[config.mk]
export PLATFORM = asap7
export DESIGN_NAME = serial_bitwise_alu
export DESIGN_NICKNAME = d
export VERILOG_FILES = /design/src/rtl/serial_alu_pkg.sv /design/src/rtl/bitwise_slice.sv /design/src/rtl/serial_bitwise_alu.sv
export SDC_FILE = /design/constraint.sdc
export NUM_CORES = 1
export LEC_CHECK = 0
export ABC_CLOCK_PERIOD_IN_PS = 440
export BUFFER_PORTS_ARGS = -buffer_cell BUFx2_ASAP7_75t_R
export CAP_MARGIN = 25
export CORE_MARGIN = 1
export CORE_UTILIZATION = 35
export CORNER = TC
export DETAILED_ROUTE_END_ITERATION = 16
export GPL_ROUTABILITY_DRIVEN = 0
export SETUP_SLACK_MARGIN = 10.0
export SLEW_MARGIN = 20
export SYNTH_ARGS = -nofsm -noshare
export SYNTH_HDL_FRONTEND = slang
export SYNTH_HIERARCHICAL = 1
export SYNTH_MINIMUM_KEEP_SIZE = 0
export SYNTH_SLANG_ARGS = --single-unit
[constraint.sdc]
# times in ps, capacitances in fF
create_clock -name clk -period 440 [get_ports clk]
set_input_delay 110 -clock clk [delete_from_list [all_inputs] [get_ports clk]]
set_output_delay 110 -clock clk [all_outputs]
set_load 5 [all_outputs]
[src/rtl/serial_alu_pkg.sv]
// Shared encodings for the serial bitwise ALU: operation codes and FSM states.
package serial_alu_pkg;

  typedef enum logic [1:0] {
    OP_ADD = 2'b00,
    OP_AND = 2'b01,
    OP_OR  = 2'b10,
    OP_XOR = 2'b11
  } op_e;

  typedef enum logic [1:0] {
    S_IDLE = 2'b00,
    S_RUN  = 2'b01,
    S_DONE = 2'b10
  } state_e;

endpackage

[src/rtl/bitwise_slice.sv]
// Combinational SLICE-bit ripple of the per-bit AND/OR/XOR/full-add function.
module bitwise_slice
  import serial_alu_pkg::*;
#(
  parameter int SLICE = 1
) (
  input  logic [SLICE-1:0] a,
  input  logic [SLICE-1:0] b,
  input  logic             cin,
  input  op_e              op,
  output logic [SLICE-1:0] q,
  output logic             cout
);

  always_comb begin : ripple
    logic c;
    c = cin;
    q = '0;
    for (int i = 0; i < SLICE; i++) begin
      case (op)
        OP_ADD: begin
          q[i] = a[i] ^ b[i] ^ c;
          c    = (a[i] & b[i]) | (c & (a[i] ^ b[i]));
        end
        OP_AND:  q[i] = a[i] & b[i];
        OP_OR:   q[i] = a[i] | b[i];
        default: q[i] = a[i] ^ b[i];
      endcase
    end
    // Logic ops never propagate a carry out of the slice.
    cout = (op == OP_ADD) ? c : 1'b0;
  end

endmodule

[src/rtl/serial_bitwise_alu.sv]
// Multi-cycle ALU: WIDTH-bit operands consumed SLICE bits per clock through one
// bitwise_slice, with the inter-cycle carry held in a register.
module serial_bitwise_alu
  import serial_alu_pkg::*;
#(
  parameter int WIDTH = 8,
  parameter int SLICE = 1
) (
  input  logic             clk,
  input  logic             rst,
  input  logic             start,
  input  logic [1:0]       op,
  input  logic             invb,
  input  logic             cin,
  input  logic [WIDTH-1:0] a,
  input  logic [WIDTH-1:0] b,
  output logic             ready,
  output logic             busy,
  output logic             done,
  output logic [WIDTH-1:0] q,
  output logic             cout,
  output logic             zero
);

  localparam int N     = WIDTH / SLICE;
  localparam int CNT_W = (N > 1) ? $clog2(N) : 1;

  generate
    if (WIDTH < 2 || SLICE < 1 || (WIDTH % SLICE) != 0) begin : g_bad_params
      $error("serial_bitwise_alu: WIDTH must be >= 2 and a multiple of SLICE");
    end
  endgenerate

  state_e             state;
  op_e                op_r;
  logic               carry;
  logic [CNT_W-1:0]   cnt;
  logic [WIDTH-1:0]   sa, sb, sres, res_next;
  logic [SLICE-1:0]   slice_q;
  logic               slice_cout;
  logic               accept, last;

  bitwise_slice #(.SLICE(SLICE)) u_slice (
    .a    (sa[SLICE-1:0]),
    .b    (sb[SLICE-1:0]),
    .cin  (carry),
    .op   (op_r),
    .q    (slice_q),
    .cout (slice_cout)
  );

  // New result bits enter from the MSB side; after N shifts sres holds the full word.
  assign res_next = WIDTH'({slice_q, sres} >> SLICE);
  assign last     = (cnt == CNT_W'(N - 1));
  assign accept   = start && ready;

  // Operand/result shift registers: data only, no reset needed.
  always_ff @(posedge clk) begin
    if (accept) begin
      sa   <= a;
      sb   <= invb ? ~b : b;
      op_r <= op_e'(op);
    end else if (state == S_RUN) begin
      sa   <= sa >> SLICE;
      sb   <= sb >> SLICE;
      sres <= res_next;
    end
  end

  // Control FSM with registered handshake and result outputs.
  always_ff @(posedge clk) begin
    if (rst) begin
      state <= S_IDLE;
      ready <= 1'b1;
      busy  <= 1'b0;
      done  <= 1'b0;
      q     <= '0;
      cout  <= 1'b0;
      zero  <= 1'b0;
      carry <= 1'b0;
      cnt   <= '0;
    end else begin
      done <= 1'b0;
      case (state)
        S_RUN: begin
          cnt   <= cnt + 1'b1;
          carry <= slice_cout;
          if (last) begin
            state <= S_DONE;
            ready <= 1'b1;
            busy  <= 1'b0;
            done  <= 1'b1;
            q     <= res_next;
            cout  <= slice_cout;
            zero  <= (res_next == '0);
          end
        end
        default: begin
          if (start) begin
            state <= S_RUN;
            ready <= 1'b0;
            busy  <= 1'b1;
            cnt   <= '0;
            carry <= (op == OP_ADD) ? cin : 1'b0;
          end else begin
            state <= S_IDLE;
            ready <= 1'b1;
            busy  <= 1'b0;
          end
        end
      endcase
    end
  end

endmodule

---- After elaboration in Yosys (flattened, before gate mapping) ----
Index checks and enable logic that the tools add are counted.
operators by class
  add/sub/neg operators ................... 1
  reduce and logical (&&, ||, !) cells .... 9
  equality and inequality tests ........... 5
  bitwise gates (word level) .............. 9
  muxes and demuxes ....................... 22
operator list
  cell                                                             count
  8-bit 2-to-1 mux                                                 5
  1-bit 2-to-1 mux                                                 12
  8-bit zero test                                                  1
  8-bit inverter                                                   1
  3-bit 2-to-1 mux                                                 2
  2-bit by 1-bit == test with 1-bit output, second input constant  2
  2-bit zero test                                                  2
  2-bit 2-to-1 mux                                                 2
  2-bit AND reduction                                              2
  2-bit nonzero test                                               2
  3-bit by 1-bit adder with 3-bit output, second input constant    1
  3-bit == test, second input constant                             1
  1-bit case mux with 3 select lines                               1
  1-bit AND                                                        2
  2-bit == test, second input constant                             1
  2-bit != test, second input constant                             1
  1-bit inverter                                                   2
  1-bit OR                                                         2
  2-bit OR reduction                                               1
  1-bit bitwise XOR                                                2
  1-bit logical AND                                                1
storage, ports and cells
  input port bits ......................... 23
  word-level logic and storage cells ...... 59
  output and inout port bits .............. 13
  register bits ........................... 45

---- Logic depth before layout (Yosys ltp) ----
Gate-level depths: netlist of run 1.
  depth in word-level cells ............... 5
  gate-level depth with buffers ........... 7
  depth with buffers taken out ............ 7

---- By module ----
Netlist of run 1, hierarchy kept.
modules (own cells, without submodules)
  module              times used  area an instance (µm²)  cells each  sequential area each (µm²)
  serial_bitwise_alu  1           27.819                  194         12.539
  bitwise_slice       1           1.064                   11          0.000

---- Worst setup path before layout of run 1 ----
OpenSTA, ideal clock, no wires.
  path kind ............................... in2reg
  start ................................... input start
  end ..................................... register sa[7]
  buffers on the path ..................... 2
  data required time ...................... 418.9 ps
  arrival ................................. 234.0 ps
  slack ................................... 184.9 ps
  stages on the path ...................... 5
  setup time .............................. 21.1 ps
  cells stage by stage .................... BUFx2 NAND2x1 BUFx3 NAND2x1 OAI22x1
between the ends
  word-level cells in the longest chain between the ends .. 2
  elaborated cells on any way between the ends .. 3
  classes of those cells .................. mux: 1; reduce/logical: 2
ends and longest elaborated chain
  item                                                    line                      RTL
  start: declaration                                      serial_bitwise_alu.sv:11  input logic start,
  1-bit logical AND *                                     serial_bitwise_alu.sv:55  assign accept = start && ready;
  8-bit 2-to-1 mux or 2-bit nonzero test (tied branches)  --
  end signal: assignment                                  serial_bitwise_alu.sv:64  sa <= sa >> SLICE;
  end: declaration                                        serial_bitwise_alu.sv:38  logic [WIDTH-1:0] sa, sb, sres, res_next;
Mark *: on every way between the ends. The rest lies on a longest branch, timed or not.
A chain may end at the register's enable or synchronous reset.

==> flow_metrics.env, run 1 <==
export IMPL_status="complete, no violations"
export IMPL_m2_length_um=194
export IMPL_via_count=1835
export IMPL_rsz0062_at_grt="false"
export IMPL_cts_buffer_depth=2
export IMPL_topRoutingLayerUsed="M5"
export IMPL_drtAntennaViolNets=0
export IMPL_cts_resized=0
export IMPL_setup_slack_ps=113.3
export IMPL_grt_max_degree=26
export IMPL_pre_cts_ws_ps=149.3
export IMPL_setup_viol=0
export IMPL_ys_seq_area_share_pct=43.41
export IMPL_hpwl_um=345
export IMPL_die_area_um2=122.9
export IMPL_p_leak_nw=26.05
export IMPL_core_area_um2=80.35
export IMPL_drc=0
export IMPL_cp_num_buf_inv=2
export IMPL_clock_latency_ps=55
export IMPL_via_per_inst=6.036
export IMPL_drtIter0Drc=35
export IMPL_cp_arrival_ps=217
export IMPL_crit_family="buffers and inverters"
export IMPL_tns_ps=0
export IMPL_syn_to_final_growth_pct=15.55
export IMPL_holdCritPathClass="reg2reg"
export IMPL_syn_area_per_cell_um2=0.1409
export IMPL_cts_sinks=43
export IMPL_worst_ep_required_time_ps=330
export IMPL_maxCapViolations=0
export IMPL_cts_hold_fix_buffers=0
export IMPL_overflow=0
export IMPL_crit_slowest_cell="DFFHQNx1"
export IMPL_io_pins=36
export IMPL_stdcell_area_um2=33.37
export IMPL_clockRootBuffer="BUFx2"
export IMPL_first_pass_iters=3
export IMPL_slew_headroom_pct=51.56
export IMPL_grt_pass1_wl_um=782
export IMPL_synth_cell_types=34
export IMPL_tightest_slew_ps=155.0
export IMPL_die_w_um=11.08
export IMPL_endpoint_kind="output port"
export IMPL_numCtsBuffers=5
export IMPL_fillCellCount=439
export IMPL_min_period_ps=326.7
export IMPL_p_per_area_nw_per_um2=8337
export IMPL_cts_tree="done"
export IMPL_crit_type="reg2out"
export IMPL_worstSetupStartpointType="register"
export IMPL_drive_gt1_share_pct=30.25
export IMPL_n_antenna_cell=0
export IMPL_wl_per_cell_um=1.510
export IMPL_path_max_fanout=21
export IMPL_initial_core_util_pct=35.95
export IMPL_ir_worst_vdd_v=0.001730
export IMPL_cts_reportedPaths_clkPinSlew_ps=44
export IMPL_wl_m3_um=213
export IMPL_final_cell_mix="DFFHQNx1 (43), BUFx2 (40), INVx1 (28)"
export IMPL_synth_area_um2=28.88
export IMPL_htree_levels=2
export IMPL_skew_ps=5.183
export IMPL_fmax_mhz=3061
export IMPL_route_m4_wl_um=33
export IMPL_grt_pass1_vias=1788
export IMPL_layout_commonest_cell="DFFHQNx1"
export IMPL_wl_um=459
export IMPL_rows=33
export IMPL_syn_num_nets=229
export IMPL_die_h_um=11.08
export IMPL_grt_usage_pct=4.903
export IMPL_syn_inst=205
export IMPL_path_cells="INVx2 -> BUFx2"
export IMPL_yosysWarnings=33
export IMPL_synth_seq_cells=43
export IMPL_nets=261
export IMPL_portBuffers=35
export IMPL_placement_cell_area_um2=32.43
export IMPL_finalHoldViolations=0
export IMPL_fin_crit_sh_pct=74.25
export IMPL_cts_setup_buffers=0
export IMPL_cpPeakStageDelay_ps=70
export IMPL_slew_violations=0
-- stage by stage --
| step | total power, mW | instances | hold WS (ps) | utilization (%) |
|---|---|---|---|---|
| 2_1_floorplan | 0.2009 | 205 | 50.42 | - |
| 3_3_place_gp | 0.2082 | 296 | 52.70 | 40.36 |
| 3_5_place_dp | 0.2083 | 296 | 53.05 | 40.36 |
| 4_1_cts | 0.2798 | 304 | 52.11 | 41.54 |
| 5_1_grt | 0.2869 | 304 | 52.49 | 41.54 |
| 6_report | 0.2783 | 304 | 50.79 | 41.54 |
-- kinds of logic (layout without fill, tap and decap cells) --
group | count (synthesis) | in the layout | synth area share, %
AOI/OAI and AO/OA | 62 | 62 | 26.55
and+or+nand+nor | 49 | 49 | 16.51
DFF | 43 | 43 | 43.41
buffers and inverters | 42 | 75 | 8.380
xor gates and xnor gates | 8 | 8 | 4.442
adders and majority gates | 1 | 1 | 0.7067
-- cell usage after synthesis, drive strengths merged --
library cell | count | area, um^2
OR2 | 1 | 0.08748
AOI211 | 12 | 2.100
XOR2 | 6 | 0.9623
NOR3 | 1 | 0.1604
OAI21 | 3 | 0.3499
AOI21 | 8 | 0.9331
AND4 | 4 | 0.4228
NOR2 | 3 | 0.2624
AO22 | 2 | 0.2624
OAI22 | 9 | 1.312
AND2 | 4 | 0.4082
OA211 | 1 | 0.1166
BUF | 10 | 0.9331
AO32 | 3 | 0.3499
AO221 | 1 | 0.1458
AND3 | 25 | 2.187
XNOR2 | 2 | 0.3208
INV | 32 | 1.487
OA21 | 5 | 0.5103
NAND2 | 6 | 0.7582
FA | 1 | 0.2041
OR5 | 1 | 0.1166
AO21 | 18 | 1.589
OR3 | 3 | 0.2624
OR4 | 1 | 0.1021
DFFHQN | 43 | 12.54
-- flip-flops by register name, indices dropped and copies added, names as in the netlist --
signal,cells
sres,7
q,8
sb,8
cnt,3
sa,8
done,1
zero,1
op_r,2
state,2
ready,1
carry,1
cout,1
-- worst register-to-register path: stages (launching register included) --
cell,delay (ps)
DFFHQNx1,125
INVx2,24
OR5x1,64
NAND2x2,37
AO21x2,28
-- worst paths after layout --
| path | depth (start not counted) | end | from | slack, ps |
|---|---|---|---|---|
| worst min register to register | 1 | q[0] | sres[1] | 51 |
| worst min-delay path | 1 | q[0] | sres[1] | 51 |
| worst max-delay path | 2 | busy | state[0] | 113 |
| worst max register to register | 4 | ready | state[1] | 153 |
-- layer usage --
layer  up-vias  GRT usage, %
M3          73         9.059
M4          25         1.840
M2         967         11.25
M6           0             0
M7           -             0
M5           0         1.877
M1         770             -
-- layout make-up --
cell class	count	area, um^2	share of cell area [%]
Clock inverter	2	0.1458	0.4369
Tap cell	66	1.925	5.767
Timing Repair Buffer	35	2.552	7.645
Sequential cell	43	12.54	37.57
Multi-Input combinational cell	120	13.92	41.72
Clock buffer	6	0.8019	2.403
Inverter	32	1.487	4.456
-- power breakdown --
group	internal (mW)	total, mW	switching [mW]
sequential	0.137	0.152	0.0147
clock	0.0360	0.0757	0.0397
combinational	0.0250	0.0504	0.0253
total	0.198	0.278	0.0797
Note: power is estimated with default switching activity, not from simulation.
==> run 2: changes to the inputs <==
--- a/config.mk
+++ b/config.mk
@@ -5,7 +5,7 @@
 export SDC_FILE = /design/constraint.sdc
 export NUM_CORES = 1
 export LEC_CHECK = 0
-export ABC_CLOCK_PERIOD_IN_PS = 440
+export ABC_CLOCK_PERIOD_IN_PS = 270
 export BUFFER_PORTS_ARGS = -buffer_cell BUFx2_ASAP7_75t_R
 export CAP_MARGIN = 25
 export CORE_MARGIN = 1
==> constraint.sdc (replaced) <==
# times in ps, capacitances in fF
create_clock -name clk -period 270 [get_ports clk]
set_input_delay 67.5 -clock clk [delete_from_list [all_inputs] [get_ports clk]]
set_output_delay 67.5 -clock clk [all_outputs]
set_load 5 [all_outputs]
==> run 2 against run 1 <==
Effect of this change:
- cell area rose by 2.6%
- critical endpoint is now zero
- critical path depth is 5 higher
- clock power increased by 39%
- worst hold slack lost 33 ps
- count of clock-buffer cells in the layout increased by 1
- non-clock buffer count grew 10
- combinational power increased by 75%
- via count is 3.1% higher
- sequential share of layout area decreased by 0.96 points
- wire length is 5.2% higher
- sequential cell count is the same
- setup slack worse by 93 ps
==> flow_metrics.env, run 2 (same netlist as run 1, synthesis figures left out) <==
export IMPL_die_w_um=11.08
export IMPL_numCtsBuffers=5
export IMPL_clock_latency_ps=57
export IMPL_hp_start="rst"
export IMPL_topRoutingLayerUsed="M5"
export IMPL_path_max_fanout=3
export IMPL_power_mw=0.4415
export IMPL_status="complete, no violations"
export IMPL_setup_viol=0
export IMPL_layout_commonest_cell="DFFHQNx1"
export IMPL_crit_type="reg2reg"
export IMPL_slew_headroom_pct=71.96
export IMPL_rows=33
export IMPL_cts_tree="done"
export IMPL_worst_path_most_repeated_cell="AO32x1"
export IMPL_via_count=1892
export IMPL_cts_reportedPaths_clkPinSlew_ps=41
export IMPL_wl_um=483
export IMPL_maxCapViolations=0
export IMPL_reg2reg_depth=7
export IMPL_syn_to_final_growth_pct=18.58
export IMPL_overflow=0
export IMPL_crit_slowest_cell="DFFHQNx1"
export IMPL_n_antenna_cell=0
export IMPL_min_period_ps=249.6
export IMPL_hold_depth=2
export IMPL_wl_m3_um=223
export IMPL_holdCritPathClass="in2reg"
export IMPL_wl_per_cell_um=1.538
export IMPL_p_per_area_nw_per_um2=12890
export IMPL_nets=271
export IMPL_io_pins=36
export IMPL_die_h_um=11.08
export IMPL_fin_crit_sh_pct=92.45
export IMPL_grt_usage_pct=4.956
export IMPL_tightest_slew_ps=89.72
export IMPL_portBuffers=35
export IMPL_rsz0062_at_grt="false"
export IMPL_min_to="cnt[0]"
export IMPL_drc=0
export IMPL_r2r_slack_ps=20
export IMPL_skew_ps=6.687
export IMPL_route_m4_wl_um=31
export IMPL_reg_top3="q: 8 flops, sa: 8 flops, sb: 8 flops"
export IMPL_cts_buffer_depth=2
export IMPL_fillCellCount=425
export IMPL_tns_ps=0
export IMPL_grt_max_degree=26
export IMPL_timing_rr_end="zero"
export IMPL_worst_ep_required_time_ps=314
export IMPL_cp_arrival_ps=294
export IMPL_ir_worst_vdd_v=0.002308
export IMPL_final_cell_mix="DFFHQNx1 (43), BUFx2 (39), INVx1 (26)"
export IMPL_p_leak_nw=27.25
export IMPL_m2_length_um=207
export IMPL_core_area_um2=80.35
export IMPL_drtIter0Drc=83
export IMPL_cpPeakStageDelay_ps=64
export IMPL_timing_rr_start="sb[0]"
export IMPL_worstSetupStartpointType="register"
export IMPL_via_per_inst=6.025
export IMPL_hpwl_um=350
export IMPL_first_pass_iters=2
export IMPL_endpoint_kind="register"
export IMPL_drtAntennaViolNets=0
export IMPL_htree_levels=2
export IMPL_clockRootBuffer="BUFx2"
export IMPL_drive_gt1_share_pct=33.87
export IMPL_finalHoldViolations=0
export IMPL_die_area_um2=122.9
export IMPL_grt_pass1_wl_um=790
export IMPL_fmax_mhz=4006
export IMPL_cts_sinks=43
export IMPL_grt_pass1_vias=1811
export IMPL_slew_violations=0
export IMPL_initial_core_util_pct=35.95
export IMPL_path_cells="INVx2 -> FAx1 -> AO32x1 -> NOR3x1 -> INVx1 -> AND4x1 -> AO32x1"
-- run 2: changes by cell type in the layout (fill, tap and decap cells not counted), sizes merged --
cell / delta
INV: -1
BUF: +11
-- run 2: routing by layer --
metal | GRT usage, % | vias up
M1 | - | 790
M2 | 11.26 | 999
M3 | 9.336 | 78
M4 | 1.643 | 25
M5 | 2.014 | 0
M6 | 0 | 0
M7 | 0 | -
-- run 2: timing repair --
item | CTS | global route
hold buffers | 0 | 0
gates resized for setup | 2 | 4
setup buffers | 3 | 4
endpoints found under the setup margin | 2 | 2
-- run 2: cell type report --
cell class | instances | area (um^2) | share of cell area [%]
clock buffers | 7 | 0.6853 | 2.001
multi-input cells | 120 | 13.92 | 40.66
clock inverters | 1 | 0.07290 | 0.2129
well taps | 66 | 1.925 | 5.619
flip-flops and latches | 43 | 12.54 | 36.61
inverters | 32 | 1.516 | 4.427
repair buffers | 45 | 3.587 | 10.47
-- run 2: how the worst max path moves through the flow --
stage / start / end / cells after the start / slack, ps
5_1_grt: sb[0] / zero / 7 / 11
6_report: sb[0] / zero / 7 / 20
3_5_place_dp: sa[0] / zero / 7 / 13
2_1_floorplan: sa[0] / zero / 7 / 24
4_1_cts: state[0] / busy / 3 / 11
3_3_place_gp: sa[0] / zero / 7 / 19
-- run 2: critical path: cells and delay by family (launching register included) --
family | cells | cell delay, ps
buffers and inverters | 2 | 30
AOI/OAI and AO/OA | 2 | 58
adders and majority gates | 1 | 37
and+or+nand+nor | 2 | 49
DFF | 1 | 64
-- run 2: power breakdown --
part           leakage, nW  total (mW)  internal [mW]  switching, mW
clock                0.861       0.105         0.0426         0.0626
combinational         16.7      0.0884         0.0454         0.0430
sequential            9.65       0.248          0.224         0.0238
total                 27.3       0.441          0.312          0.129
-- run 2: per-stage QoR --
step / setup WS (ps) / instances / util [%] / hold slack, ps / cell area [um^2]
after global placement: 18.64 / 299 / 40.75 / 52.57 / 32.75
after global routing: 11.47 / 314 / 42.62 / 14.62 / 34.25
after CTS: 10.56 / 310 / 42.08 / 16.69 / 33.81
after detailed placement: 12.78 / 299 / 40.75 / 52.71 / 32.75
after floorplan: 23.90 / 205 / - / 50.42 / 28.88
final: 20.39 / 314 / 42.62 / 17.84 / 34.25
==> run 3: changes to the inputs <==
--- a/config.mk
+++ b/config.mk
@@ -5,6 +5,7 @@
 export SDC_FILE = /design/constraint.sdc
 export NUM_CORES = 1
 export LEC_CHECK = 0
+export ABC_AREA = 1
 export ABC_CLOCK_PERIOD_IN_PS = 270
 export BUFFER_PORTS_ARGS = -buffer_cell BUFx2_ASAP7_75t_R
 export CAP_MARGIN = 25
==> run 3 against run 2 <==
Effect of this change:
- cell count is 18% higher
- sequential share of layout area is 4.0 points lower
- highest routed layer unchanged
- setup slack worse by 9.6 ps
- global-route usage is 0.14 points lower
- sequential power hardly changed
- clock skew is 1.2 ps lower
- count of clock-buffer cells in the layout is 1 lower
- die area is 12% higher
- synthesized cell count is 24% higher
- critical path depth is 3 higher
==> flow_metrics.env, run 3 <==
export IMPL_htree_levels=2
export IMPL_async_flop_share_pct=0
export IMPL_grt_pass1_vias=2042
export IMPL_die_w_um=11.73
export IMPL_via_count=1965
export IMPL_synth_seq_cells=43
export IMPL_holdWs_ps=23.94
export IMPL_initial_core_util_pct=36.30
export IMPL_instances_no_fill=372
export IMPL_nets=325
export IMPL_fillCellCount=506
export IMPL_synth_area_top_cells="DFFHQNx1 (38%), NAND2x1 (11%), NOR2x1 (7.4%)"
export IMPL_timing_rr_start="sa[0]"
export IMPL_min_period_ps=259.2
export IMPL_drtAntennaViolNets=0
export IMPL_setup_viol=0
export IMPL_power_switching_mw=0.1633
export IMPL_yosysWarnings=33
export IMPL_fin_util_pct=42.15
export IMPL_grt_max_degree=18
export IMPL_syn_area_per_cell_um2=0.1300
export IMPL_clockPowerShare_pct=24.1
export IMPL_ys_seq_area_share_pct=37.82
export IMPL_synth_area_um2=33.16
export IMPL_grt_pass1_wl_um=874
export IMPL_pre_cts_ws_ps=4.879
export IMPL_tightest_slew_ps=90.95
export IMPL_cts_sinks=43
export IMPL_p_int_mw=0.3538
export IMPL_hpwl_um=381.1
export IMPL_cts_tree="done"
export IMPL_grt_usage_pct=4.814
export IMPL_synth_top_area_cell="DFFHQNx1"
export IMPL_maxCapViolations=0
export IMPL_timing_rr_end="zero"
export IMPL_core_area_um2=91.34
export IMPL_finalHoldViolations=0
export IMPL_slew_headroom_pct=71.58
export IMPL_status="complete, no violations"
export IMPL_fmax_mhz=3858
export IMPL_n_antenna_cell=0
export IMPL_wl_um=484
export IMPL_placement_cell_area_um2=37.11
export IMPL_p_per_area_nw_per_um2=13430
export IMPL_endpoint_kind="register"
export IMPL_drtIter0Drc=31
export IMPL_drive_gt1_share_pct=32.45
export IMPL_rows=35
export IMPL_hp_start="rst"
export IMPL_overflow=0
export IMPL_crit_type="reg2reg"
export IMPL_yosysTopAreaCellShare_pct=37.82
export IMPL_die_area_um2=137.6
export IMPL_portBuffers=35
export IMPL_slew_violations=0
export IMPL_io_pins=36
export IMPL_worst_ep_required_time_ps=313
export IMPL_dp_cells=359
export IMPL_min_to="carry"
export IMPL_cts_hold_fix_buffers=0
export IMPL_clockRootBuffer="BUFx2"
export IMPL_cts_reportedPaths_clkPinSlew_ps=42
export IMPL_numCtsBuffers=5
export IMPL_setup_slack_ps=10.78
export IMPL_reg2reg_depth=10
export IMPL_hold_depth=2
export IMPL_syn_num_nets=279
export IMPL_synth_cell_types=29
export IMPL_tns_ps=0
export IMPL_power_frac_seq_pct=48.4
export IMPL_worstSetupStartpointType="register"
export IMPL_ir_worst_vdd_v=0.003115
export IMPL_cp_arrival_ps=302
export IMPL_rsz0062_at_grt="true"
export IMPL_cts_buffer_depth=2
export IMPL_synth_common_cells="DFFHQNx1 (43), NAND2x1 (41), INVx1 (33), NOR2x1 (28), OAI21x1 (21)"
export IMPL_synth_most_common_cell="DFFHQNx1"
export IMPL_p_leak_nw=30.98
export IMPL_holdCritPathClass="in2reg"
export IMPL_skew_ps=5.513
export IMPL_syn_to_final_growth_pct=16.14
export IMPL_swShare_pct=31.58
export IMPL_ys_flop_type="DFFHQNx1"
export IMPL_pwr_share_comb_pct=27.4
export IMPL_drc=0
export IMPL_final_cell_mix="DFFHQNx1 (43), NAND2x1 (41), BUFx2 (40)"
export IMPL_fin_crit_sh_pct=96.01
export IMPL_first_pass_iters=2
export IMPL_r2r_slack_ps=11
export IMPL_via_per_inst=5.282
export IMPL_layout_commonest_cell="DFFHQNx1"
export IMPL_clock_latency_ps=56
export IMPL_path_max_fanout=2
export IMPL_power_mw=0.5171
export IMPL_syn_inst=255
export IMPL_reg_top3="q: 8 flops, sa: 8 flops, sb: 8 flops"
export IMPL_wl_per_cell_um=1.301
export IMPL_stdcell_area_um2=38.51
export IMPL_die_h_um=11.73
-- run 3: cell count changes after synthesis, moves of 12 or more --
| cell | before | now |
|---|---|---|
| AOI211x1 | 12 | 0 |
| AO21x1 | 17 | 5 |
| NAND2x1 | 2 | 41 |
| NOR2x1 | 3 | 28 |
| OAI21x1 | 3 | 21 |
| AND3x1 | 25 | 9 |
-- run 3: kinds of logic (layout without fill, tap and decap cells) --
family,count (synthesis),in the layout,synth area share [%]
simple gates,105,105,30.78
compound gates,49,49,16.62
buf+inv,49,96,10.29
flops,43,43,37.82
xor+xnor,8,8,3.870
fa+ha+maj,1,1,0.6157
-- run 3: repair_timing --
item,4_1_cts,5_1_grt
setup buffers,4,1
setup endpoints to repair,2,2
pin swaps,4,0
gates resized for setup,1,0
-- run 3: worst max path at each step --
stage	from	endpoint
finish	sa[0]	zero
CTS	sa[0]	zero
detailed placement	carry	zero
global placement	carry	zero
floorplan	sa[0]	zero
global route	sa[0]	zero
-- run 3: cell type report --
type | instances | area [um^2] | area share, %
clock buffer | 6 | 0.8019 | 2.083
multi-input combinational | 163 | 17.20 | 44.68
sequential | 43 | 12.54 | 32.56
tap | 70 | 2.041 | 5.301
inverter | 38 | 1.852 | 4.809
clock inverter | 2 | 0.1458 | 0.3786
timing repair buffer | 50 | 3.922 | 10.19
-- run 3: worst max-delay path, cell delays in order (launching register included) --
cell      delay, ps
DFFHQNx1         64
INVx2            15
FAx1             53
NOR3x1           21
NOR2x1           20
NAND2x2          12
NOR2x1           13
NAND2x1          11
NOR2x1           13
NAND2x1          10
NAND2x1          12
-- run 3: metal layers --
metal | wire [um] | up-vias | track usage, % | share of wire, %
M5 | 18 | 0 | 1.400 | 3.7
M7 | 0 | - | 0 | 0
M6 | 0 | 0 | 0 | 0
M4 | 38 | 19 | 2.205 | 7.9
M1 | - | 877 | - | -
M2 | 202 | 1012 | 10.61 | 42
M3 | 224 | 57 | 9.314 | 46
-- run 3: power by group through the flow --
stage / clock, mW / sequential [mW] / combinational, mW
6_report: 0.125 / 0.251 / 0.142
5_1_grt: 0.133 / 0.252 / 0.150
4_1_cts: 0.128 / 0.251 / 0.143
3_5_place_dp: 0 / 0.260 / 0.138
3_3_place_gp: 0 / 0.260 / 0.137
2_1_floorplan: 0 / 0.258 / 0.124
